Note: the PDK is modified. The flow below ran on IHP SG13G2 with a modified .lib file, in which the cells' delays, pin capacitances and power were randomly rescaled. The results are therefore not those of the original IHP SG13G2. The other PDK files (.lef, .gds, wire RC) are unchanged.

<file path="config.mk">
export PLATFORM = ihp-sg13g2
export DESIGN_NAME = crc_job_initiator_flat
export DESIGN_NICKNAME = d
export VERILOG_FILES = /design/src/rtl/crc_job_initiator_if.sv /design/src/rtl/crc_job_initiator.sv /design/src/flat_wrapper.sv
export SDC_FILE = /design/constraint.sdc
export NUM_CORES = 1
export LEC_CHECK = 0
export ABC_CLOCK_PERIOD_IN_PS = 2200
export BUFFER_PORTS_ARGS = -buffer_cell sg13g2_buf_4
export CAP_MARGIN = 10
export CELL_PAD_IN_SITES_DETAIL_PLACEMENT = 1
export CELL_PAD_IN_SITES_GLOBAL_PLACEMENT = 2
export CORE_MARGIN = 20
export CORE_UTILIZATION = 38
export DETAILED_ROUTE_END_ITERATION = 8
export GPL_TIMING_DRIVEN = 0
export LIB_FILES = /design/modified/sg13g2_stdcell_typ_1p20V_25C.lib
export PLACE_DENSITY_LB_ADDON = 0.1
export SYNTH_ARGS = -nofsm -noshare
export SYNTH_HDL_FRONTEND = slang
export SYNTH_SLANG_ARGS = --single-unit
</file>
<file path="constraint.sdc">
create_clock -name CLK -period 2.2 [get_ports CLK]
set_input_delay 0.11 -clock CLK [delete_from_list [all_inputs] [get_ports CLK]]
set_output_delay 0.11 -clock CLK [all_outputs]
set_load 0.05 [all_outputs]
</file>
<file path="src/rtl/crc_job_initiator_if.sv">
// Signal bundle between the CRC job initiator and its environment: job request,
// input-word stream, CRC register bus and result handshake.
interface crc_job_initiator_if #(
    parameter int WORD_SIZE = 32
);
    logic                 job_start;
    logic [31:0]          job_config;
    logic [7:0]           job_len;
    logic                 job_busy;

    logic [31:0]          din;
    logic                 din_valid;
    logic                 din_ready;

    logic                 bus_req;
    logic                 bus_wen;
    logic [WORD_SIZE-1:0] bus_addr;
    logic [WORD_SIZE-1:0] bus_wdata;
    logic [WORD_SIZE-1:0] bus_rdata;
    logic                 bus_ready;

    logic [31:0]          result;
    logic                 result_err;
    logic                 result_valid;
    logic                 result_ready;

    modport master (
        input  job_start, job_config, job_len,
        input  din, din_valid,
        input  bus_rdata, bus_ready,
        input  result_ready,
        output job_busy, din_ready,
        output bus_req, bus_wen, bus_addr, bus_wdata,
        output result, result_err, result_valid
    );

    modport slave (
        output job_start, job_config, job_len,
        output din, din_valid,
        output bus_rdata, bus_ready,
        output result_ready,
        input  job_busy, din_ready,
        input  bus_req, bus_wen, bus_addr, bus_wdata,
        input  result, result_err, result_valid
    );
endinterface

</file>
<file path="src/rtl/crc_job_initiator.sv">
// CRC job initiator: programs the CRC peripheral, streams input words, polls status and
// returns the output. Define POLI_CRC_TIMEOUT_EN to bound polling to POLL_MAX status reads.
// States: IDLE | WR_CFG, WR_CTRL setup writes | GET_DIN, WR_DIN word stream | POLL | RD_OUT | RESULT
module crc_job_initiator #(
    parameter int          WORD_SIZE = 32,
    parameter logic [31:0] BASE_ADDR = 32'h00ff0000,
    parameter int          POLL_MAX  = 1000
) (
    input logic                 CLK,
    input logic                 nRST,
    crc_job_initiator_if.master ctl
);
    localparam logic [WORD_SIZE-1:0] ADDR_CONTROL = WORD_SIZE'(BASE_ADDR + 32'h18);
    localparam logic [WORD_SIZE-1:0] ADDR_CONFIG  = WORD_SIZE'(BASE_ADDR + 32'h1C);
    localparam logic [WORD_SIZE-1:0] ADDR_STATUS  = WORD_SIZE'(BASE_ADDR + 32'h20);
    localparam logic [WORD_SIZE-1:0] ADDR_INPUT   = WORD_SIZE'(BASE_ADDR + 32'h24);
    localparam logic [WORD_SIZE-1:0] ADDR_OUTPUT  = WORD_SIZE'(BASE_ADDR + 32'h28);

    typedef enum logic [2:0] {
        IDLE,
        WR_CFG,
        WR_CTRL,
        GET_DIN,
        WR_DIN,
        POLL,
        RD_OUT,
        RESULT
    } state_t;

    state_t               state_q, state_d;
    logic [31:0]          cfg_q, cfg_d;
    logic [7:0]           len_q, len_d;
    logic [31:0]          word_q, word_d;
    logic                 bus_req_q, bus_req_d;
    logic                 bus_wen_q, bus_wen_d;
    logic [WORD_SIZE-1:0] bus_addr_q, bus_addr_d;
    logic [WORD_SIZE-1:0] bus_wdata_q, bus_wdata_d;
    logic                 din_ready_q, din_ready_d;
    logic                 job_busy_q, job_busy_d;
    logic [31:0]          result_q, result_d;
    logic                 result_err_q, result_err_d;
    logic                 result_valid_q, result_valid_d;
`ifdef POLI_CRC_TIMEOUT_EN
    localparam logic [15:0] POLL_LIMIT = 16'(POLL_MAX);
    logic [15:0]          poll_cnt_q, poll_cnt_d;
`endif

    // Each bus state raises the request from an idle bus and drops it on completion,
    // so consecutive accesses are always separated by at least one low cycle.
    always_comb begin
        state_d        = state_q;
        cfg_d          = cfg_q;
        len_d          = len_q;
        word_d         = word_q;
        bus_req_d      = bus_req_q;
        bus_wen_d      = bus_wen_q;
        bus_addr_d     = bus_addr_q;
        bus_wdata_d    = bus_wdata_q;
        din_ready_d    = din_ready_q;
        result_d       = result_q;
        result_err_d   = result_err_q;
        result_valid_d = result_valid_q;
`ifdef POLI_CRC_TIMEOUT_EN
        poll_cnt_d     = poll_cnt_q;
`endif

        case (state_q)
            IDLE: begin
                if (ctl.job_start) begin
                    cfg_d   = ctl.job_config;
                    len_d   = ctl.job_len;
                    state_d = WR_CFG;
`ifdef POLI_CRC_TIMEOUT_EN
                    poll_cnt_d = POLL_LIMIT;
`endif
                end
            end

            WR_CFG: begin
                if (!bus_req_q) begin
                    bus_req_d   = 1'b1;
                    bus_wen_d   = 1'b1;
                    bus_addr_d  = ADDR_CONFIG;
                    bus_wdata_d = WORD_SIZE'(cfg_q);
                end else if (ctl.bus_ready) begin
                    bus_req_d = 1'b0;
                    state_d   = WR_CTRL;
                end
            end

            WR_CTRL: begin
                if (!bus_req_q) begin
                    bus_req_d   = 1'b1;
                    bus_wen_d   = 1'b1;
                    bus_addr_d  = ADDR_CONTROL;
                    bus_wdata_d = WORD_SIZE'(32'h1);
                end else if (ctl.bus_ready) begin
                    bus_req_d = 1'b0;
                    if (len_q != 8'd0) begin
                        state_d     = GET_DIN;
                        din_ready_d = 1'b1;
                    end else begin
                        state_d = POLL;
                    end
                end
            end

            GET_DIN: begin
                if (ctl.din_valid && din_ready_q) begin
                    word_d      = ctl.din;
                    din_ready_d = 1'b0;
                    state_d     = WR_DIN;
                end
            end

            WR_DIN: begin
                if (!bus_req_q) begin
                    bus_req_d   = 1'b1;
                    bus_wen_d   = 1'b1;
                    bus_addr_d  = ADDR_INPUT;
                    bus_wdata_d = WORD_SIZE'(word_q);
                end else if (ctl.bus_ready) begin
                    bus_req_d = 1'b0;
                    len_d     = len_q - 8'd1;
                    if (len_q == 8'd1) begin
                        state_d = POLL;
                    end else begin
                        state_d     = GET_DIN;
                        din_ready_d = 1'b1;
                    end
                end
            end

            POLL: begin
                if (!bus_req_q) begin
                    bus_req_d   = 1'b1;
                    bus_wen_d   = 1'b0;
                    bus_addr_d  = ADDR_STATUS;
                    bus_wdata_d = '0;
                end else if (ctl.bus_ready) begin
                    bus_req_d = 1'b0;
                    if (!ctl.bus_rdata[0]) begin
                        state_d = RD_OUT;
`ifdef POLI_CRC_TIMEOUT_EN
                    end else if (poll_cnt_q <= 16'd1) begin
                        state_d        = RESULT;
                        result_d       = 32'hDEAD_BEEF;
                        result_err_d   = 1'b1;
                        result_valid_d = 1'b1;
                    end else begin
                        poll_cnt_d = poll_cnt_q - 16'd1;
`endif
                    end
                end
            end

            RD_OUT: begin
                if (!bus_req_q) begin
                    bus_req_d   = 1'b1;
                    bus_wen_d   = 1'b0;
                    bus_addr_d  = ADDR_OUTPUT;
                    bus_wdata_d = '0;
                end else if (ctl.bus_ready) begin
                    bus_req_d      = 1'b0;
                    result_d       = 32'(ctl.bus_rdata);
                    result_err_d   = 1'b0;
                    result_valid_d = 1'b1;
                    state_d        = RESULT;
                end
            end

            RESULT: begin
                if (ctl.result_ready) begin
                    result_valid_d = 1'b0;
                    state_d        = IDLE;
                end
            end

            default: state_d = IDLE;
        endcase

        job_busy_d = (state_d != IDLE);
    end

    always_ff @(posedge CLK or negedge nRST) begin
        if (!nRST) begin
            state_q        <= IDLE;
            cfg_q          <= '0;
            len_q          <= '0;
            word_q         <= '0;
            bus_req_q      <= 1'b0;
            bus_wen_q      <= 1'b0;
            bus_addr_q     <= '0;
            bus_wdata_q    <= '0;
            din_ready_q    <= 1'b0;
            job_busy_q     <= 1'b0;
            result_q       <= '0;
            result_err_q   <= 1'b0;
            result_valid_q <= 1'b0;
`ifdef POLI_CRC_TIMEOUT_EN
            poll_cnt_q     <= '0;
`endif
        end else begin
            state_q        <= state_d;
            cfg_q          <= cfg_d;
            len_q          <= len_d;
            word_q         <= word_d;
            bus_req_q      <= bus_req_d;
            bus_wen_q      <= bus_wen_d;
            bus_addr_q     <= bus_addr_d;
            bus_wdata_q    <= bus_wdata_d;
            din_ready_q    <= din_ready_d;
            job_busy_q     <= job_busy_d;
            result_q       <= result_d;
            result_err_q   <= result_err_d;
            result_valid_q <= result_valid_d;
`ifdef POLI_CRC_TIMEOUT_EN
            poll_cnt_q     <= poll_cnt_d;
`endif
        end
    end

    assign ctl.job_busy     = job_busy_q;
    assign ctl.din_ready    = din_ready_q;
    assign ctl.bus_req      = bus_req_q;
    assign ctl.bus_wen      = bus_wen_q;
    assign ctl.bus_addr     = bus_addr_q;
    assign ctl.bus_wdata    = bus_wdata_q;
    assign ctl.result       = result_q;
    assign ctl.result_err   = result_err_q;
    assign ctl.result_valid = result_valid_q;
endmodule

</file>
<file path="src/flat_wrapper.sv">
// flat-port wrapper written by rule: the top's interface ports become plain ports
module crc_job_initiator_flat 
#(
    parameter int          WORD_SIZE = 32,
    parameter logic [31:0] BASE_ADDR = 32'h00ff0000,
    parameter int          POLL_MAX  = 1000
)
  (CLK, nRST, ctl_job_start, ctl_job_config, ctl_job_len, ctl_din, ctl_din_valid, ctl_bus_rdata, ctl_bus_ready, ctl_result_ready, ctl_job_busy, ctl_din_ready, ctl_bus_req, ctl_bus_wen, ctl_bus_addr, ctl_bus_wdata, ctl_result, ctl_result_err, ctl_result_valid);
  crc_job_initiator_if #(.WORD_SIZE(WORD_SIZE)) ctl_i ();
  input logic CLK;
  input logic nRST;
  input wire logic [$bits(ctl_i.job_start)-1:0] ctl_job_start;
  input wire logic [$bits(ctl_i.job_config)-1:0] ctl_job_config;
  input wire logic [$bits(ctl_i.job_len)-1:0] ctl_job_len;
  input wire logic [$bits(ctl_i.din)-1:0] ctl_din;
  input wire logic [$bits(ctl_i.din_valid)-1:0] ctl_din_valid;
  input wire logic [$bits(ctl_i.bus_rdata)-1:0] ctl_bus_rdata;
  input wire logic [$bits(ctl_i.bus_ready)-1:0] ctl_bus_ready;
  input wire logic [$bits(ctl_i.result_ready)-1:0] ctl_result_ready;
  output wire logic [$bits(ctl_i.job_busy)-1:0] ctl_job_busy;
  output wire logic [$bits(ctl_i.din_ready)-1:0] ctl_din_ready;
  output wire logic [$bits(ctl_i.bus_req)-1:0] ctl_bus_req;
  output wire logic [$bits(ctl_i.bus_wen)-1:0] ctl_bus_wen;
  output wire logic [$bits(ctl_i.bus_addr)-1:0] ctl_bus_addr;
  output wire logic [$bits(ctl_i.bus_wdata)-1:0] ctl_bus_wdata;
  output wire logic [$bits(ctl_i.result)-1:0] ctl_result;
  output wire logic [$bits(ctl_i.result_err)-1:0] ctl_result_err;
  output wire logic [$bits(ctl_i.result_valid)-1:0] ctl_result_valid;
  assign ctl_i.job_start = ctl_job_start;
  assign ctl_i.job_config = ctl_job_config;
  assign ctl_i.job_len = ctl_job_len;
  assign ctl_i.din = ctl_din;
  assign ctl_i.din_valid = ctl_din_valid;
  assign ctl_i.bus_rdata = ctl_bus_rdata;
  assign ctl_i.bus_ready = ctl_bus_ready;
  assign ctl_i.result_ready = ctl_result_ready;
  assign ctl_job_busy = ctl_i.job_busy;
  assign ctl_din_ready = ctl_i.din_ready;
  assign ctl_bus_req = ctl_i.bus_req;
  assign ctl_bus_wen = ctl_i.bus_wen;
  assign ctl_bus_addr = ctl_i.bus_addr;
  assign ctl_bus_wdata = ctl_i.bus_wdata;
  assign ctl_result = ctl_i.result;
  assign ctl_result_err = ctl_i.result_err;
  assign ctl_result_valid = ctl_i.result_valid;
  crc_job_initiator #(.WORD_SIZE(WORD_SIZE), .BASE_ADDR(BASE_ADDR), .POLL_MAX(POLL_MAX)) u_core (.CLK(CLK), .nRST(nRST), .ctl(ctl_i));
endmodule
</file>
<file path="ihp-sg13g2_excerpts/config.mk">
# Excerpt of ihp-sg13g2/config.mk
# The design's config.mk overrides what is set with ?=.
export DONT_USE_CELLS += \
sg13g2_lgcp_1 \
sg13g2_sighold \
sg13g2_slgcp_1 \
sg13g2_dfrbp_2
export IO_PLACER_V ?= Metal2
export IO_PLACER_H ?= Metal3
export MIN_ROUTING_LAYER    ?= Metal2
export MAX_ROUTING_LAYER    ?= Metal5
</file>
<file path="ihp-sg13g2_excerpts/tech.lef">
# Excerpt of ihp-sg13g2/lef/sg13g2_tech.lef
LAYER Metal1
  TYPE ROUTING ;
  DIRECTION HORIZONTAL ;
  PITCH 0.42 ;
  WIDTH 0.16 ;
END Metal1
LAYER Metal2
  TYPE ROUTING ;
  DIRECTION VERTICAL ;
  PITCH 0.48 ;
  WIDTH 0.20 ;
END Metal2
LAYER Metal3
  TYPE ROUTING ;
  DIRECTION HORIZONTAL ;
  PITCH 0.42 ;
  WIDTH 0.20 ;
END Metal3
LAYER Metal4
  TYPE ROUTING ;
  DIRECTION VERTICAL ;
  PITCH 0.48 ;
  WIDTH 0.20 ;
END Metal4
LAYER Metal5
  TYPE ROUTING ;
  DIRECTION HORIZONTAL ;
  PITCH 0.42 ;
  WIDTH 0.20 ;
END Metal5
# Excerpt of ihp-sg13g2/lef/sg13g2_stdcell.lef
SITE CoreSite
  CLASS CORE ;
  SIZE 0.48 BY 3.78 ;
END CoreSite
</file>
<file path="ihp-sg13g2_excerpts/setRC.tcl">
# Excerpt of ihp-sg13g2/setRC.tcl
# kohm/um and pF/um, for estimates until the routed wires are extracted.
set_layer_rc -layer Metal2 -resistance 2.53519E-03 -capacitance 1.69121E-04
set_layer_rc -layer Metal3 -resistance 1.54329E-03 -capacitance 1.82832E-04
set_layer_rc -layer Metal4 -resistance 6.31424E-04 -capacitance 1.66454E-04
set_layer_rc -layer Metal5 -resistance 6.84051E-04 -capacitance 8.57431E-05
set_wire_rc -signal -resistance 2.07259E-03 -capacitance 1.73072E-04
set_wire_rc -clock -resistance 2.48603E-03 -capacitance 1.44812E-04
</file>
<file path="ihp-sg13g2_excerpts/modified/cells.lib">
/* Modified .lib (not the original IHP SG13G2 values) */
/* An excerpt, not the whole library; the values are the modified ones that the flow read. It holds,
   for a selection of cell families, the type with the most instances after synthesis of run 1. It
   also covers part of the worst setup path after synthesis of run 1. Delay tables are given for
   some arcs of that path, cut to the rows and columns near its slews and loads. Of an arc's
   conditions, only those that set its delay on the path are kept. Further tables are examples, with
   their first few index points only. Everything else is left out. */
/* /design/modified/sg13g2_stdcell_typ_1p20V_25C.lib (modified) */
library (sg13g2_stdcell_typ_1p20V_25C) {
  delay_model : table_lookup;
  capacitive_load_unit (1,pf);
  leakage_power_unit : "1pW";
  time_unit : "1ns";
  voltage_unit : "1V";
  nom_voltage : 1.2;
  power_lut_template (POWER_7x7ds1) {
    variable_1 : input_transition_time;
    variable_2 : total_output_net_capacitance;
  }
  lu_table_template (TIMING_DELAY_7x7ds1) {
    variable_1 : input_net_transition;
    variable_2 : total_output_net_capacitance;
  }
  power_lut_template (passive_POWER_7x1ds1) {
    variable_1 : input_transition_time;
  }
  cell (sg13g2_a21oi_1) {
    area : 9.072;
    cell_leakage_power : 67.5414;
    pin (Y) {
      direction : "output";
      function : "!((A1*A2)+B1)";
      timing () {
        related_pin : "A1";
        timing_sense : negative_unate;
        timing_type : combinational;
        cell_rise (TIMING_DELAY_7x7ds1) {
          index_1 ("0.0186, 0.0966");
          index_2 ("0.001, 0.0234, 0.039");
          values ( \
            "0.0450338, 0.171555, 0.257987", \
            "0.0697419, 0.202716, 0.289554" \
          );
        }
      }
      internal_power () {
        related_pin : "B1";
        rise_power (POWER_7x7ds1) {
          index_1 ("0.0186, 0.0966, 0.174");
          index_2 ("0.001, 0.0234, 0.039");
          values ( \
            "0.00238116, 0.00285625, 0.00281243", \
            "0.00231805, 0.00259201, 0.00264301", \
            "0.00248156, 0.00251073, 0.00257391" \
          );
        }
      }
    }
    pin (A1) {
      direction : "input";
      capacitance : 0.00286322;
    }
    pin (A2) {
      direction : "input";
      capacitance : 0.00289702;
    }
    pin (B1) {
      direction : "input";
      capacitance : 0.00273438;
    }
  }
  cell (sg13g2_and2_2) {
    area : 10.8864;
    cell_leakage_power : 220.836;
    pin (X) {
      direction : "output";
      function : "(A*B)";
    }
    pin (A) {
      direction : "input";
      capacitance : 0.00236094;
    }
    pin (B) {
      direction : "input";
      capacitance : 0.00237449;
    }
  }
  cell (sg13g2_and3_2) {
    area : 12.7008;
    pin (X) {
      direction : "output";
      function : "(A*B*C)";
      timing () {
        related_pin : "B";
        timing_sense : positive_unate;
        timing_type : combinational;
        cell_rise (TIMING_DELAY_7x7ds1) {
          index_1 ("0.0186, 0.0966, 0.174");
          index_2 ("0.001, 0.0468, 0.078");
          values ( \
            "0.0787111, 0.136529, 0.165928", \
            "0.0998296, 0.157905, 0.187455", \
            "0.116661, 0.175694, 0.205369" \
          );
        }
      }
    }
    pin (A) {
      direction : "input";
      capacitance : 0.00237565;
    }
    pin (B) {
      direction : "input";
      capacitance : 0.00234728;
    }
    pin (C) {
      direction : "input";
      capacitance : 0.00235089;
    }
  }
  cell (sg13g2_buf_1) {
    area : 7.2576;
    cell_leakage_power : 57.3648;
    pin (X) {
      direction : "output";
      function : "A";
    }
    pin (A) {
      direction : "input";
      capacitance : 0.00282924;
    }
  }
  cell (sg13g2_buf_8) {
    area : 23.5872;
    pin (X) {
      direction : "output";
      function : "A";
      timing () {
        related_pin : "A";
        timing_sense : positive_unate;
        timing_type : combinational;
        cell_rise (TIMING_DELAY_7x7ds1) {
          index_1 ("0.174, 0.3294, 0.6408");
          index_2 ("0.001, 0.1872, 0.312");
          values ( \
            "0.120642, 0.198141, 0.242638", \
            "0.156921, 0.238973, 0.283109", \
            "0.206942, 0.298741, 0.34216" \
          );
        }
      }
    }
    pin (A) {
      direction : "input";
      capacitance : 0.0107072;
    }
  }
  cell (sg13g2_dfrbpq_1) {
    area : 48.9888;
    cell_leakage_power : 311.415;
    pin (Q) {
      direction : "output";
      function : "IQ";
      timing () {
        related_pin : "CLK";
        timing_sense : non_unate;
        timing_type : rising_edge;
        cell_rise (TIMING_DELAY_7x7ds1) {
          index_1 ("0.0186, 0.0966");
          index_2 ("0.0234, 0.039, 0.0648");
          values ( \
            "0.163951, 0.196005, 0.249189", \
            "0.192179, 0.224319, 0.277238" \
          );
        }
      }
    }
    pin (CLK) {
      direction : "input";
      capacitance : 0.00271429;
      internal_power () {
        rise_power (passive_POWER_7x1ds1) {
          index_1 ("0.0186, 0.0966");
          values ( \
            "0.0192214, 0.0185493" \
          );
        }
      }
    }
    pin (D) {
      direction : "input";
      capacitance : 0.00139123;
    }
    pin (RESET_B) {
      direction : "input";
      capacitance : 0.00498493;
    }
    ff (IQ,IQN) {
      clear : "RESET_B'";
      clocked_on : "CLK";
      next_state : "D";
    }
  }
  cell (sg13g2_inv_1) {
    area : 5.4432;
    cell_leakage_power : 46.6224;
    pin (Y) {
      direction : "output";
      function : "!(A)";
      timing () {
        related_pin : "A";
        timing_sense : negative_unate;
        timing_type : combinational;
        cell_rise (TIMING_DELAY_7x7ds1) {
          index_1 ("0.0186, 0.0966");
          index_2 ("0.001, 0.0234");
          values ( \
            "0.0115162, 0.0475423", \
            "0.0223067, 0.0713322" \
          );
        }
      }
    }
    pin (A) {
      direction : "input";
      capacitance : 0.0028101;
    }
  }
  cell (sg13g2_mux2_1) {
    area : 18.144;
    cell_leakage_power : 125.633;
    pin (X) {
      direction : "output";
      function : "(!S*A0)+(S*A1)";
      timing () {
        related_pin : "S";
        timing_sense : negative_unate;
        timing_type : combinational;
        when : "(A0 * !A1)";
        cell_fall (TIMING_DELAY_7x7ds1) {
          index_1 ("0.0966, 0.174");
          index_2 ("0.001, 0.0234");
          values ( \
            "0.0980354, 0.135658", \
            "0.110162, 0.147717" \
          );
        }
      }
      internal_power () {
        related_pin : "S";
        rise_power (POWER_7x7ds1) {
          index_1 ("0.0186, 0.0966, 0.174");
          index_2 ("0.001, 0.0234, 0.039");
          values ( \
            "0.0144321, 0.0150372, 0.0150809", \
            "0.0142868, 0.0148613, 0.0149542", \
            "0.0142372, 0.0146991, 0.0147971" \
          );
        }
      }
    }
    pin (A0) {
      direction : "input";
      capacitance : 0.00325324;
    }
    pin (A1) {
      direction : "input";
      capacitance : 0.00337499;
    }
    pin (S) {
      direction : "input";
      capacitance : 0.00590886;
    }
  }
  cell (sg13g2_nand2_1) {
    area : 7.2576;
    cell_leakage_power : 43.0602;
    pin (Y) {
      direction : "output";
      function : "!(A*B)";
      timing () {
        related_pin : "A";
        timing_sense : negative_unate;
        timing_type : combinational;
        cell_rise (TIMING_DELAY_7x7ds1) {
          index_1 ("0.0186, 0.0966");
          index_2 ("0.001, 0.0234");
          values ( \
            "0.0222636, 0.0851231", \
            "0.0428315, 0.126923" \
          );
        }
      }
    }
    pin (A) {
      direction : "input";
      capacitance : 0.00395372;
    }
    pin (B) {
      direction : "input";
      capacitance : 0.00408002;
    }
  }
  cell (sg13g2_nor2_1) {
    area : 7.2576;
    cell_leakage_power : 83.7527;
    pin (Y) {
      direction : "output";
      function : "!(A+B)";
    }
    pin (A) {
      direction : "input";
      capacitance : 0.00310149;
    }
    pin (B) {
      direction : "input";
      capacitance : 0.00297744;
    }
  }
  cell (sg13g2_nor2b_1) {
    area : 9.072;
    pin (Y) {
      direction : "output";
      function : "!(A+!B_N)";
      timing () {
        related_pin : "B_N";
        timing_sense : positive_unate;
        timing_type : combinational;
        cell_rise (TIMING_DELAY_7x7ds1) {
          index_1 ("0.0186, 0.0966");
          index_2 ("0.001, 0.0234");
          values ( \
            "0.0474478, 0.134111", \
            "0.0695831, 0.15641" \
          );
        }
      }
    }
    pin (A) {
      direction : "input";
      capacitance : 0.00298195;
    }
    pin (B_N) {
      direction : "input";
      capacitance : 0.00231125;
    }
  }
  cell (sg13g2_o21ai_1) {
    area : 9.072;
    cell_leakage_power : 101.312;
    pin (Y) {
      direction : "output";
      function : "!((A1+A2)*B1)";
      timing () {
        related_pin : "A1";
        timing_sense : negative_unate;
        timing_type : combinational;
        cell_rise (TIMING_DELAY_7x7ds1) {
          index_1 ("0.0186, 0.0966, 0.174");
          index_2 ("0.001, 0.0234, 0.039");
          values ( \
            "0.0494627, 0.165484, 0.244928", \
            "0.0705577, 0.189464, 0.269117", \
            "0.0842742, 0.209986, 0.289931" \
          );
        }
      }
    }
    pin (A1) {
      direction : "input";
      capacitance : 0.00357384;
    }
    pin (A2) {
      direction : "input";
      capacitance : 0.00354104;
    }
    pin (B1) {
      direction : "input";
      capacitance : 0.00340221;
    }
  }
  cell (sg13g2_or2_1) {
    area : 9.072;
    cell_leakage_power : 86.1713;
    pin (X) {
      direction : "output";
      function : "(A+B)";
      timing () {
        related_pin : "A";
        timing_sense : positive_unate;
        timing_type : combinational;
        cell_rise (TIMING_DELAY_7x7ds1) {
          index_1 ("0.0186, 0.0966");
          index_2 ("0.001, 0.0234, 0.039");
          values ( \
            "0.0383294, 0.0831919, 0.112726", \
            "0.0636007, 0.108819, 0.13839" \
          );
        }
      }
    }
    pin (A) {
      direction : "input";
      capacitance : 0.00278969;
    }
    pin (B) {
      direction : "input";
      capacitance : 0.00259575;
    }
  }
  cell (sg13g2_tielo) {
    area : 7.2576;
    cell_leakage_power : 63.0543;
    pin (L_LO) {
      direction : "output";
      function : "0";
    }
  }
}
</file>
Results with the modified .lib:
* After elaboration in Yosys (flattened, before gate mapping)
Cells that the tools add are included.
** Word-level totals
- Output and inout bits :: 102
- Register bits :: 176
** Cells by class
- Reductions and logical operators :: 22
- Add/subtract/negate cells :: 1
- Equality and inequality tests :: 26
- Mux-type cells :: 49
** Operators by type and width (count)
- 32-bit 2-to-1 mux :: 9
- 32-bit one-hot mux with 5 select lines :: 1
- 32-bit one-hot mux with 4 select lines :: 1
- 3-bit 2-to-1 mux :: 16
- 2-bit != test, second input constant :: 13
- 8-bit 2-to-1 mux :: 3
- 3-bit one-hot mux with 8 select lines :: 1
- 8-bit one-hot mux with 2 select lines :: 1
- 1-bit 2-to-1 mux :: 14
- 3-bit equality test, second input constant :: 4
- 2-bit by 1-bit != test with 1-bit output, second input constant :: 5
- 8-bit by 1-bit equality test with 1-bit output, second input constant :: 1
- 4-bit AND reduction :: 2
- 8-bit AND reduction :: 1
- 8-bit nonzero test :: 1
- 8-bit by 1-bit subtractor with 8-bit output, second input constant :: 1
- 3-bit by 2-bit equality test with 1-bit output, second input constant :: 2
- 3-bit AND reduction :: 2
- 6-bit AND reduction :: 1
- 2-bit nonzero test :: 3
- 3-bit nonzero test :: 2
- 5-bit AND reduction :: 1
- 5-bit nonzero test :: 1
- 5-bit OR reduction :: 1
- other kinds (9) :: 11

* Longest topological paths before layout
Gate-level depths: netlist of run 1.
- Depth in word-level cells :: 6
- Mapped depth :: 8
- Gate-level depth less buffers :: 5

* Least setup slack after synthesis of run 1
No wires, ideal clock.
- Path kind :: register -> register
- Start :: reg u_core.bus_req_q, in the netlist u_core.ctl.bus_req
- End :: reg u_core.result_q[10], in the netlist u_core.ctl.result[10]
- Path slack :: 1222 ps
- Cell stages (with the launch flop) :: 7
- Data arrival time :: 891 ps
- Path through :: dfrbpq_1 -> buf_8 -> and3_2 -> nor2b_1 -> buf_2 -> buf_2 -> mux2_1
** On the way
- Longest elaborated chain between the ends :: 1
** Ends and longest elaborated chain
- start, declared :: line crc_job_initiator.sv:34 : logic bus_req_q, bus_req_d;
- start signal, assigned :: line crc_job_initiator.sv:208 : bus_req_q <= bus_req_d;
- 3-bit AND reduction (no source line)
- end signal, assigned :: line crc_job_initiator.sv:214 : result_q <= result_d;
- end, declared :: line crc_job_initiator.sv:40 : logic [31:0] result_q, result_d;
Every way passes these cells.
A chain may end at the register's enable or synchronous reset.

* Worst setup path in the final report of run 1
- Start :: reg u_core.bus_req_q, in the netlist u_core.ctl.bus_req
- End :: reg u_core.bus_wdata_q[27], in the netlist u_core.ctl.bus_wdata[27]
** On the way
- Longest elaborated chain between the ends :: 2
- Elaborated cells on any way between the ends :: 5
- Classes of those cells :: 4 x eq/ne; 1 x reduce/logical
** Ends and longest elaborated chain
- 2-bit != test (no source line)
- 5-bit AND reduction (no source line) (*)
- end signal, assigned :: line crc_job_initiator.sv:211 : bus_wdata_q <= bus_wdata_d;
- end, declared :: line crc_job_initiator.sv:37 : logic [WORD_SIZE-1:0] bus_wdata_q, bus_wdata_d;
Every way passes the cells marked *; elsewhere a longest branch is shown, timed or not.

* Cells and area after synthesis of run 1, for the excerpt's cell types
** Instances and area
- dfrbpq_1 :: count 149, area 7299.3 um^2
- mux2_1 :: count 96, area 1741.8 um^2
- nor2_1 :: count 51, area 370.1 um^2
- a21oi_1 :: count 49, area 444.5 um^2
- buf_1 :: count 32, area 232.2 um^2
- o21ai_1 :: count 23, area 208.7 um^2
- nand2_1 :: count 13, area 94.3 um^2
- inv_1 :: count 8, area 43.5 um^2
- buf_8 :: count 5, area 117.9 um^2
- and2_2 :: count 3, area 32.7 um^2
- nor2b_1 :: count 3, area 27.2 um^2
- or2_1 :: count 3, area 27.2 um^2
- and3_2 :: count 1, area 12.7 um^2
- tielo :: count 1, area 7.3 um^2
- other types (17) :: count 99, area 1118.1 um^2
- total :: count 536, area 11777.7 um^2

* Cell delays on the worst setup path before layout of run 1
No wires, ideal clock.
** Launch
- Path kind :: register -> register
- Clock arrival at the launching flip-flop :: 0.0000 ns
** Arc by arc
- dfrbpq_1 :: arc CLK->Q, edges rise->rise, input transition 0.0000 ns, load 0.0609 pF, arc delay 0.2344 ns, output arrival 0.2344 ns
- buf_8 :: arc A->X, edges rise->rise, input transition 0.1875 ns, load 0.0266 pF, arc delay 0.1345 ns, output arrival 0.3689 ns
- and3_2 :: arc B->X, edges rise->rise, input transition 0.0352 ns, load 0.0090 pF, arc delay 0.0933 ns, output arrival 0.4622 ns
- nor2b_1 :: arc B_N->Y, edges rise->rise, input transition 0.0296 ns, load 0.0033 pF, arc delay 0.0596 ns, output arrival 0.5217 ns
- buf_2 :: arc A->X, edges rise->rise, input transition 0.0361 ns, load 0.0219 pF, arc delay 0.0986 ns, output arrival 0.6203 ns
- buf_2 :: arc A->X, edges rise->rise, input transition 0.0572 ns, load 0.0596 pF, arc delay 0.1665 ns, output arrival 0.7868 ns
- mux2_1 :: arc S->X, edges rise->fall, input transition 0.1328 ns, load 0.0014 pF, arc delay 0.1044 ns, output arrival 0.8912 ns
** At the end point
- Data arrival time :: 0.8912 ns
- Required time :: 2.1131 ns
- Path slack :: 1.2219 ns

Results with the modified .lib:
==> reports/results.txt, run 1 <==
Status: complete, but fails checks
Failing checks: fanout limit
Layout cell share with drive strength beyond 1: 0.292
Area growth syn-to-layout: 56.6%
Fin. Hold Viols: 0
Worst path most repeated cell: buf_1
WP data required: 2.51 ns
Worst setup path category: flip-flop to flip-flop
Floorplan core area: 29,900 um2
Postcts setup bufs: 0
Initial antenna violation count: 0
Vias in the first global route: 6,257
Hold Path Class: input pin to flip-flop
Final instance area: 18,500 um2
Final-stage net count: 1,073
Total power: 0.0196 W
Unique masters post-synth: 31
TritonCTS clock tree: built
Unrepaired setup endpoints after global routing: false
Routed vias: 5,628
CTS H-tree depth: 5
Post-Synthesis Cells: 536
Crit share post-route: 0.760
# setup viols final: 0
Maxcap violations: 0
Post_cts resized: 0
Final Core Density: 0.617
Max-fanout violation count: 1
Num rows: 45
Tapcells: 0
Synth top area cells: dfrbpq_1, mux2_1, a21oi_1
Drt pass-1 iters: 6
Critical path's slowest cell: buf_1
Most common cell after layout, fill and taps aside: buf_4
Post-synthesis simple-gate area fraction: 0.0699
Wire length per cell: 35.6 um
DRT Wirelength: 34.6 mm
CP max FO: 8
Crit-path cells: buf_8, buf_1, nand2b_2, a21oi_2, buf_8, buf_1, buf_4, buf_1, a21oi_1
Buffers and inverters on the worst path: 6
Post-synthesis mux area share: 0.148
Ports: 212
Global-route wire length before repair: 51.7 mm
Yosys Warn Count: 1
Clk_skew: 0.00671 ns
CTS Sinks: 149
Setup_tns: 0 ns
CP max stage delay: 0.27 ns
Crit path DAT: 1.99 ns
Peak Freq: 598 MHz
Worst-Skew Late Latency: 0.42 ns
Most frequent cells in the layout: buf_4, dfrbpq_1, dlygate4sd3_1
Hold buffer count at cts: 108
Synthesized flop and latch total: 149
Largest net degree at the start of global routing: 17
Die height: 216 um
Final worst slack: 0.529 ns
Die Width: 216 um
Initial Util: 0.394
Number of buffers on the longest clock path: 3
Power per Cell Area: 1060 nW/um2
Routed Antenna Nets: 0
Main combinational cell family by area after synthesis: multiplexers
Ant diodes: 0
Measured slew at the worst slew-check pin: 0.348 ns
Leak Pwr: 734 nW
Total GRT Usage: 0.0989
Vias per cell: 5.79
Dpl cell area: 15,100 um2
Worst setup SP type: flip-flop
I/O Buffers: 190
Tmin final: 1.67 ns
Count of pins over their slew limit: 0
DR iter-0 viols: 194
Critical Path Sink Type: flip-flop
Final RePlAce weighted congestion: 0.598
Mean post-synth cell area: 22.0 um2
Relative slew margins: 0.861
Dpl ws: 0.511 ns
XOR/XNOR Fraction of Synth Area: 0
Clk pin slew, worst setup/hold paths: 0.03 ns
Crit-path leading delay family: buffers and inverters
Compound-Gate Fraction of Synth Area: 0.102
Die area: 46,700 um2
Mapped Area: 11,800 um2
Top-area cell type share of the netlist area: 0.620
Cts bufs inserted: 49
FILL cells: 1,712
Detail Placement HPWL: 24.6 mm
Gr ovfl total: 0
Register area share after synthesis: 0.620
Clock Root Buffer: buf_8
DR DRC count: 0
Highest ir drop seen on vdd: 0.0123 V
Cell taking the most area after synthesis: dfrbpq_1
worst paths after layout:
kind | cells past startpoint | endpoint | startpoint | slack (ns)
worst max register to register | 9 | u_core.ctl.bus_wdata[27] | u_core.ctl.bus_req | 0.53
worst min-delay path | 5 | u_core.state_q[0] | ctl_job_start | 0.02
min in group asynchronous | 3 | u_core.word_q[28] | nRST | 0.40
worst min register to register | 1 | u_core.cfg_q[1] | u_core.cfg_q[1] | 0.21
max in group asynchronous | 6 | u_core.cfg_q[4] | nRST | 0.81
worst max-delay path | 9 | u_core.ctl.bus_wdata[27] | u_core.ctl.bus_req | 0.53
state kept, by name, indices dropped and copies added, names as in the netlist:
register,count
u_core.ctl.din_ready,1
u_core.word_q,32
u_core.ctl.job_busy,1
u_core.ctl.bus_addr,5
u_core.ctl.bus_wdata,32
u_core.ctl.result_valid,1
u_core.state_q,3
u_core.cfg_q,32
u_core.ctl.bus_wen,1
u_core.len_q,8
u_core.ctl.bus_req,1
u_core.ctl.result,32
power by group:
group | total [W] | internal [W] | switching, W
clock | 0.00441 | 0.00335 | 0.00106
combinational | 0.00516 | 0.00272 | 0.00244
sequential | 0.0101 | 0.00950 | 0.000549
worst register-to-register path, stage delays in order, from the launching register on:
cell and delay [ns]:
dfrbpq_1 0.15, buf_8 0.08, buf_1 0.15, nand2b_2 0.19, a21oi_2 0.10, buf_8 0.10, buf_1 0.27, buf_4 0.20
buf_1 0.22, a21oi_1 0.12
logic make-up after synthesis:
logic type | count (synthesis)
AO/OA/AOI/OAI | 119
AND/OR/NAND/NOR | 98
multiplexers | 96
flip-flops | 149
other | 1
buffers and inverters | 73
through the flow:
stage	instances	hold WS [ns]
3_5_place_dp	804	0.208
2_1_floorplan	556	0.182
5_1_grt	972	0.0327
3_3_place_gp	746	0.207
6_report	972	0.0174
4_1_cts	972	0.00222
area by class of cell:
type | count | area, um2 | share of cell area
Sequential cell | 149 | 7300 | 0.396
Inverter | 10 | 58.1 | 0.00315
Clock buffer | 60 | 1580 | 0.0858
Buffer | 63 | 651 | 0.0353
Tie cell | 21 | 152 | 0.00826
Timing Repair Buffer | 356 | 4940 | 0.268
Multi-Input combinational cell | 313 | 3760 | 0.204
synthesized netlist by cell type:
master      n
inv_2       2
mux2_1     96
a21oi_2     1
dfrbpq_1  149
and2_2      3
buf_2      14
and3_2      1
nor2_2      2
nand2_1    13
nor2_1     51
a22oi_1    37
buf_4      12
nor4_2      2
nor2b_1     3
or2_1       3
tielo       1
nand2_2     2
inv_1       8
and2_1      3
nand3_1     2
nand2b_2    1
nor3_1      5
a21oi_1    49
a21o_1      2
nand2b_1    5
o21ai_1    23
nor4_1      1
buf_8       5
buf_1      32
nand4_1     1
a221oi_1    7
metal layers:
metal   part of all wire  GRT usage  vias to the layer above  wire length, um
Metal2              0.54      0.248                     2746            18800
Metal5                 0          0                        -                0
Metal4            0.0042          0                        0              144
Metal1                 -          -                     2844                -
Metal3              0.45      0.157                       38            15700
Note: power is estimated with default switching activity, not from simulation.
==> inputs of run 2 (changes only) <==
--- a/config.mk
+++ b/config.mk
@@ -5,13 +5,13 @@
 export SDC_FILE = /design/constraint.sdc
 export NUM_CORES = 1
 export LEC_CHECK = 0
-export ABC_CLOCK_PERIOD_IN_PS = 2200
+export ABC_CLOCK_PERIOD_IN_PS = 1490
 export BUFFER_PORTS_ARGS = -buffer_cell sg13g2_buf_4
 export CAP_MARGIN = 10
 export CELL_PAD_IN_SITES_DETAIL_PLACEMENT = 1
 export CELL_PAD_IN_SITES_GLOBAL_PLACEMENT = 2
 export CORE_MARGIN = 20
-export CORE_UTILIZATION = 38
+export CORE_UTILIZATION = 32
 export DETAILED_ROUTE_END_ITERATION = 8
 export GPL_TIMING_DRIVEN = 0
 export LIB_FILES = /design/modified/sg13g2_stdcell_typ_1p20V_25C.lib
==> constraint.sdc (replaced) <==
create_clock -name CLK -period 1.49 [get_ports CLK]
set_input_delay 0.0745 -clock CLK [delete_from_list [all_inputs] [get_ports CLK]]
set_output_delay 0.0745 -clock CLK [all_outputs]
set_load 0.05 [all_outputs]
Results with the modified .lib:
==> reports/results.txt, run 2 (synthesis results as in run 1) <==
Peak Freq: 729 MHz
Detail Placement HPWL: 25.3 mm
Clock Root Buffer: buf_8
Worst setup path category: flip-flop to flip-flop
Hold Path Class: input pin to flip-flop
Crit share post-route: 0.920
Floorplan core area: 36,200 um2
Worst path most repeated cell: buf_8
Number of buffers on the longest clock path: 3
Layout cell share with drive strength beyond 1: 0.297
Hold wc startpoint: ctl_din_valid
DRT Wirelength: 33.6 mm
Final hold slack: 0.0499 ns
Fin. Hold Viols: 0
CTS Sinks: 149
Most common cell after layout, fill and taps aside: buf_4
Comb pwr share: 0.263
CTS H-tree depth: 5
Metal4 usage: 0
Clk_skew: 0.0280 ns
Maxcap violations: 0
Gr ovfl total: 0
Switching Share: 0.204
Routed wl Metal4: 187 um
CP max FO: 8
Reg2Reg Capture Point: u_core.ctl.bus_wdata[25]
Measured slew at the worst slew-check pin: 0.337 ns
Sequential group share of total power: 0.512
Vias in the first global route: 6,394
Die area: 53,800 um2
Leak Pwr: 1170 nW
Dpl cells: 804
Final-stage net count: 1,073
Num rows: 50
DR WL Metal3: 16.2 mm
Vias per cell: 5.62
Critical path's slowest cell: nand2b_2
Max-fanout violation count: 1
Wire length per cell: 34.5 um
WP data required: 1.82 ns
Critical Path Sink Type: flip-flop
GR peak layer: Metal2
CP max stage delay: 0.19 ns
R2R Setup Slk: 0.12 ns
Routed Antenna Nets: 0
Failing checks: fanout limit
Unrepaired setup endpoints after global routing: false
Final Core Density: 0.510
Status: complete, but fails checks
Crit-path cells: buf_8, buf_1, nand2b_2, a21oi_2, buf_8, buf_4, buf_8, buf_1, nor2_1, a21oi_1
Crit path DAT: 1.70 ns
Metal2 Wirelength: 17.1 mm
Routed vias: 5,466
I/O Buffers: 190
Clk pin slew, worst setup/hold paths: 0.03 ns
Highest ir drop seen on vdd: 0.0195 V
Power Internal: 0.0230 W
Area growth syn-to-layout: 56.8%
TritonCTS clock tree: built
Global-route Metal3 utilization: 0.146
Relative slew margins: 0.865
FILL cells: 2,220
# setup viols final: 0
Dpl cell area: 15,100 um2
DR DRC count: 0
Ant diodes: 0
Largest net degree at the start of global routing: 17
Metal2 Use GR: 0.193
R2R depth: 10
Total GRT Usage: 0.0836
Global-route wire length before repair: 50.6 mm
Tapcells: 0
Initial antenna violation count: 0
Worst setup SP type: flip-flop
Power per Cell Area: 1570 nW/um2
RR Startpoint: u_core.ctl.bus_req
Count of pins over their slew limit: 0
Drt pass-1 iters: 4
Die height: 232 um
Die Width: 232 um
Hold depth: 5
Buffers and inverters on the worst path: 6
Setup_tns: 0 ns
Worst-Skew Late Latency: 0.43 ns
Ports: 212
Clock power share: 0.225
Final instance area: 18,500 um2
Final RePlAce weighted congestion: 0.564
WHS Endpoint: u_core.state_q[0]
Most frequent cells in the layout: buf_4, dfrbpq_1, dlygate4sd3_1
Cts bufs inserted: 49
Initial Util: 0.325
Psw: 0.00590 W
Final Non-Filler Cells: 972
Tmin final: 1.37 ns
Crit-path leading delay family: buffers and inverters
DR iter-0 viols: 172
run 2: changes by cell type in the layout (fill, tap and decap cells not counted):
cell,change
buf_4,+1
buf_2,+4
buf_1,-5
run 2: worst max-delay path by stage:
stage,startpoint,end,slack (ns),depth (start not counted)
2_1_floorplan,u_core.ctl.bus_req,u_core.ctl.result[10],0.51,6
3_3_place_gp,nRST,u_core.ctl.result[21],0.20,1
5_1_grt,u_core.ctl.bus_req,u_core.ctl.bus_wdata[1],0.02,9
4_1_cts,u_core.ctl.bus_req,u_core.ctl.bus_wdata[17],0.003,10
3_5_place_dp,u_core.ctl.bus_req,u_core.ctl.bus_wdata[1],-0.16,9
6_report,u_core.ctl.bus_req,u_core.ctl.bus_wdata[25],0.12,10
run 2: power groups by stage:
stage / sequential [W] / combinational (W) / clock [W]
floorplan: 0.0161 / 0.00309 / 0
global placement: 0.0149 / 0.00703 / 0
detailed placement: 0.0149 / 0.00734 / 0
CTS: 0.0148 / 0.00767 / 0.00657
global route: 0.0150 / 0.00812 / 0.00678
finish: 0.0148 / 0.00761 / 0.00651
run 2: through the flow:
stage               setup slack [ns]  total power, W
floorplan                      0.512          0.0192
global placement               0.202          0.0219
detailed placement            -0.162          0.0222
CTS                          0.00340          0.0290
global route                  0.0159          0.0299
finish                         0.119          0.0289
run 2: per-layer routing:
metal | vias to the layer above | share of wire
Metal1 | 2850 | -
Metal2 | 2570 | 0.51
Metal3 | 46 | 0.48
Metal4 | 0 | 0.0056
Metal5 | - | 0
run 2: what timing repair did:
| item | in CTS | in global routing |
|---|---|---|
| gates cloned | 0 | 0 |
| resized for setup | 4 | 2 |
| hold endpoints to repair | 109 | 0 |
| setup buffers | 0 | 0 |
| pin swaps | 0 | 0 |
| hold buffers | 108 | 0 |
| setup endpoints to repair | 27 | 14 |
run 2: area by class of cell:
type	instances	area (um2)	area share
plain buffers	63	651	0.0353
clock buffers	60	1580	0.0858
inverters	10	58.1	0.00314
multi-input cells	313	3760	0.204
flip-flops and latches	149	7300	0.395
tie cells	21	152	0.00825
repair buffers	356	4960	0.268
run 2: worst min-delay path: stages:
cell and delay [ns]:
buf_4 0.06, nand2_1 0.05, nand2b_1 0.09, a221oi_1 0.12, inv_1 0.02
==> inputs of run 3 (changes only) <==
--- a/config.mk
+++ b/config.mk
@@ -10,8 +10,10 @@
 export CAP_MARGIN = 10
 export CELL_PAD_IN_SITES_DETAIL_PLACEMENT = 1
 export CELL_PAD_IN_SITES_GLOBAL_PLACEMENT = 2
+export CORE_ASPECT_RATIO = 0.9
 export CORE_MARGIN = 20
 export CORE_UTILIZATION = 32
+export CTS_CLUSTER_DIAMETER = 80
 export DETAILED_ROUTE_END_ITERATION = 8
 export GPL_TIMING_DRIVEN = 0
 export LIB_FILES = /design/modified/sg13g2_stdcell_typ_1p20V_25C.lib
Results with the modified .lib:
==> reports/results.txt, run 3 (synthesis results as in run 1) <==
Final RePlAce weighted congestion: 0.548
Metal4 usage: 0
Final instance area: 18,500 um2
Ports: 212
Global-route wire length before repair: 49.9 mm
Die height: 222 um
Die area: 53,800 um2
Initial antenna violation count: 0
Tapcells: 0
Hold wc startpoint: ctl_din_valid
Dpl cell area: 15,100 um2
Initial Util: 0.329
Routed vias: 5,435
Global-route Metal3 utilization: 0.138
Layout cell share with drive strength beyond 1: 0.300
Measured slew at the worst slew-check pin: 0.297 ns
Final-stage net count: 1,073
Peak Freq: 733 MHz
Failing checks: fanout limit
Unrepaired setup endpoints after global routing: false
Most common cell after layout, fill and taps aside: buf_4
GR peak layer: Metal2
Number of buffers on the longest clock path: 3
Largest net degree at the start of global routing: 17
Worst setup path category: flip-flop to flip-flop
Crit share post-route: 0.916
Worst setup SP type: flip-flop
Critical Path Sink Type: flip-flop
Gr ovfl total: 0
I/O Buffers: 190
Vias in the first global route: 6,287
Maxcap violations: 0
Crit path DAT: 1.68 ns
CTS H-tree depth: 5
# setup viols final: 0
Floorplan core area: 35,800 um2
CP max FO: 8
Total GRT Usage: 0.0832
Leak Pwr: 1140 nW
Highest ir drop seen on vdd: 0.0161 V
DR iter-0 viols: 197
DR DRC count: 0
RR Startpoint: u_core.ctl.bus_req
Max-fanout violation count: 1
Status: complete, but fails checks
Ant diodes: 0
Clock Root Buffer: buf_8
Metal2 Use GR: 0.202
Fin. Hold Viols: 0
TritonCTS clock tree: built
Postcts setup bufs: 0
Clk_skew: 0.00570 ns
Tmin final: 1.36 ns
Cts bufs inserted: 49
Total power: 0.0290 W
Clk pin slew, worst setup/hold paths: 0.03 ns
Num rows: 47
Most frequent cells in the layout: buf_4, dfrbpq_1, dlygate4sd3_1
Hold Path Class: input pin to flip-flop
Relative slew margins: 0.881
Die Width: 242 um
Wire length per cell: 34.7 um
Power per Cell Area: 1570 nW/um2
Routed Antenna Nets: 0
Worst setup path start: u_core.ctl.bus_req
Drt pass-1 iters: 4
Detail Placement HPWL: 25.2 mm
CTS Sinks: 149
Vias per cell: 5.59
DRT Wirelength: 33.7 mm
Area growth syn-to-layout: 56.8%
Count of pins over their slew limit: 0
WP data required: 1.81 ns
Worst-Skew Late Latency: 0.41 ns
==> run 3: changes by cell type in the layout (fill, tap and decap cells not counted) <==
cell   delta
buf_1     -3
buf_2     +3
==> run 3: worst paths after layout <==
path	depth (start not counted)	end	slack [ns]
max	9	u_core.ctl.bus_wdata[16]	0.13
min	5	u_core.state_q[0]	0.03
max reg2reg	9	u_core.ctl.bus_wdata[16]	0.13
min reg2reg	1	u_core.word_q[4]	0.21
max in group asynchronous	5	u_core.ctl.bus_wdata[1]	0.66
min in group asynchronous	3	u_core.word_q[2]	0.19
==> run 3: metrics by stage <==
stage	setup slack [ns]	util	hold WS, ns	instances	TNS [ns]
after floorplan	0.512	-	0.146	556	0
after global placement	0.223	0.410	0.207	746	0
after detailed placement	-0.171	0.422	0.208	804	-4.04
after CTS	0.00610	0.515	0.00315	972	0
after global routing	0.00184	0.516	0.0308	972	0
final	0.125	0.516	0.0285	972	0
==> run 3: area by class of cell <==
class                      count  area [um2]
fill                        2175       17300
sequential                   149        7300
timing repair buffer         356        4960
multi-input combinational    313        3760
clock buffer                  60        1580
buffer                        63         651
tie                           21         152
inverter                      10        58.1
==> run 3: what timing repair did <==
| item | in CTS | in global routing |
|---|---|---|
| gates cloned | 0 | 0 |
| resized for setup | 5 | 4 |
| hold endpoints to repair | 110 | 0 |
| hold buffers | 108 | 0 |
| pin swaps | 0 | 0 |
| setup endpoints to repair | 29 | 22 |
==> run 3: worst max-delay path: stages, from the launching register on <==
cell and delay (ns):
dfrbpq_1 0.15, buf_8 0.08, buf_1 0.14, nand2b_2 0.19, a21oi_2 0.11, buf_8 0.11
buf_4 0.14, buf_4 0.13, buf_2 0.15, a21oi_1 0.09
==> run 3: power by group <==
part	total, W	switching [W]	internal [W]
Clock	0.00652	0.00157	0.00495
Sequential	0.0148	0.000794	0.0140
Combinational	0.00761	0.00356	0.00405
Total	0.0290	0.00592	0.0230
==> run 3: routing by layer <==
metal   vias to the layer above  routed length [um]
Metal1                     2846                   -
Metal2                     2567               18000
Metal3                       22               15500
Metal4                        0                 166
Metal5                        -                   0
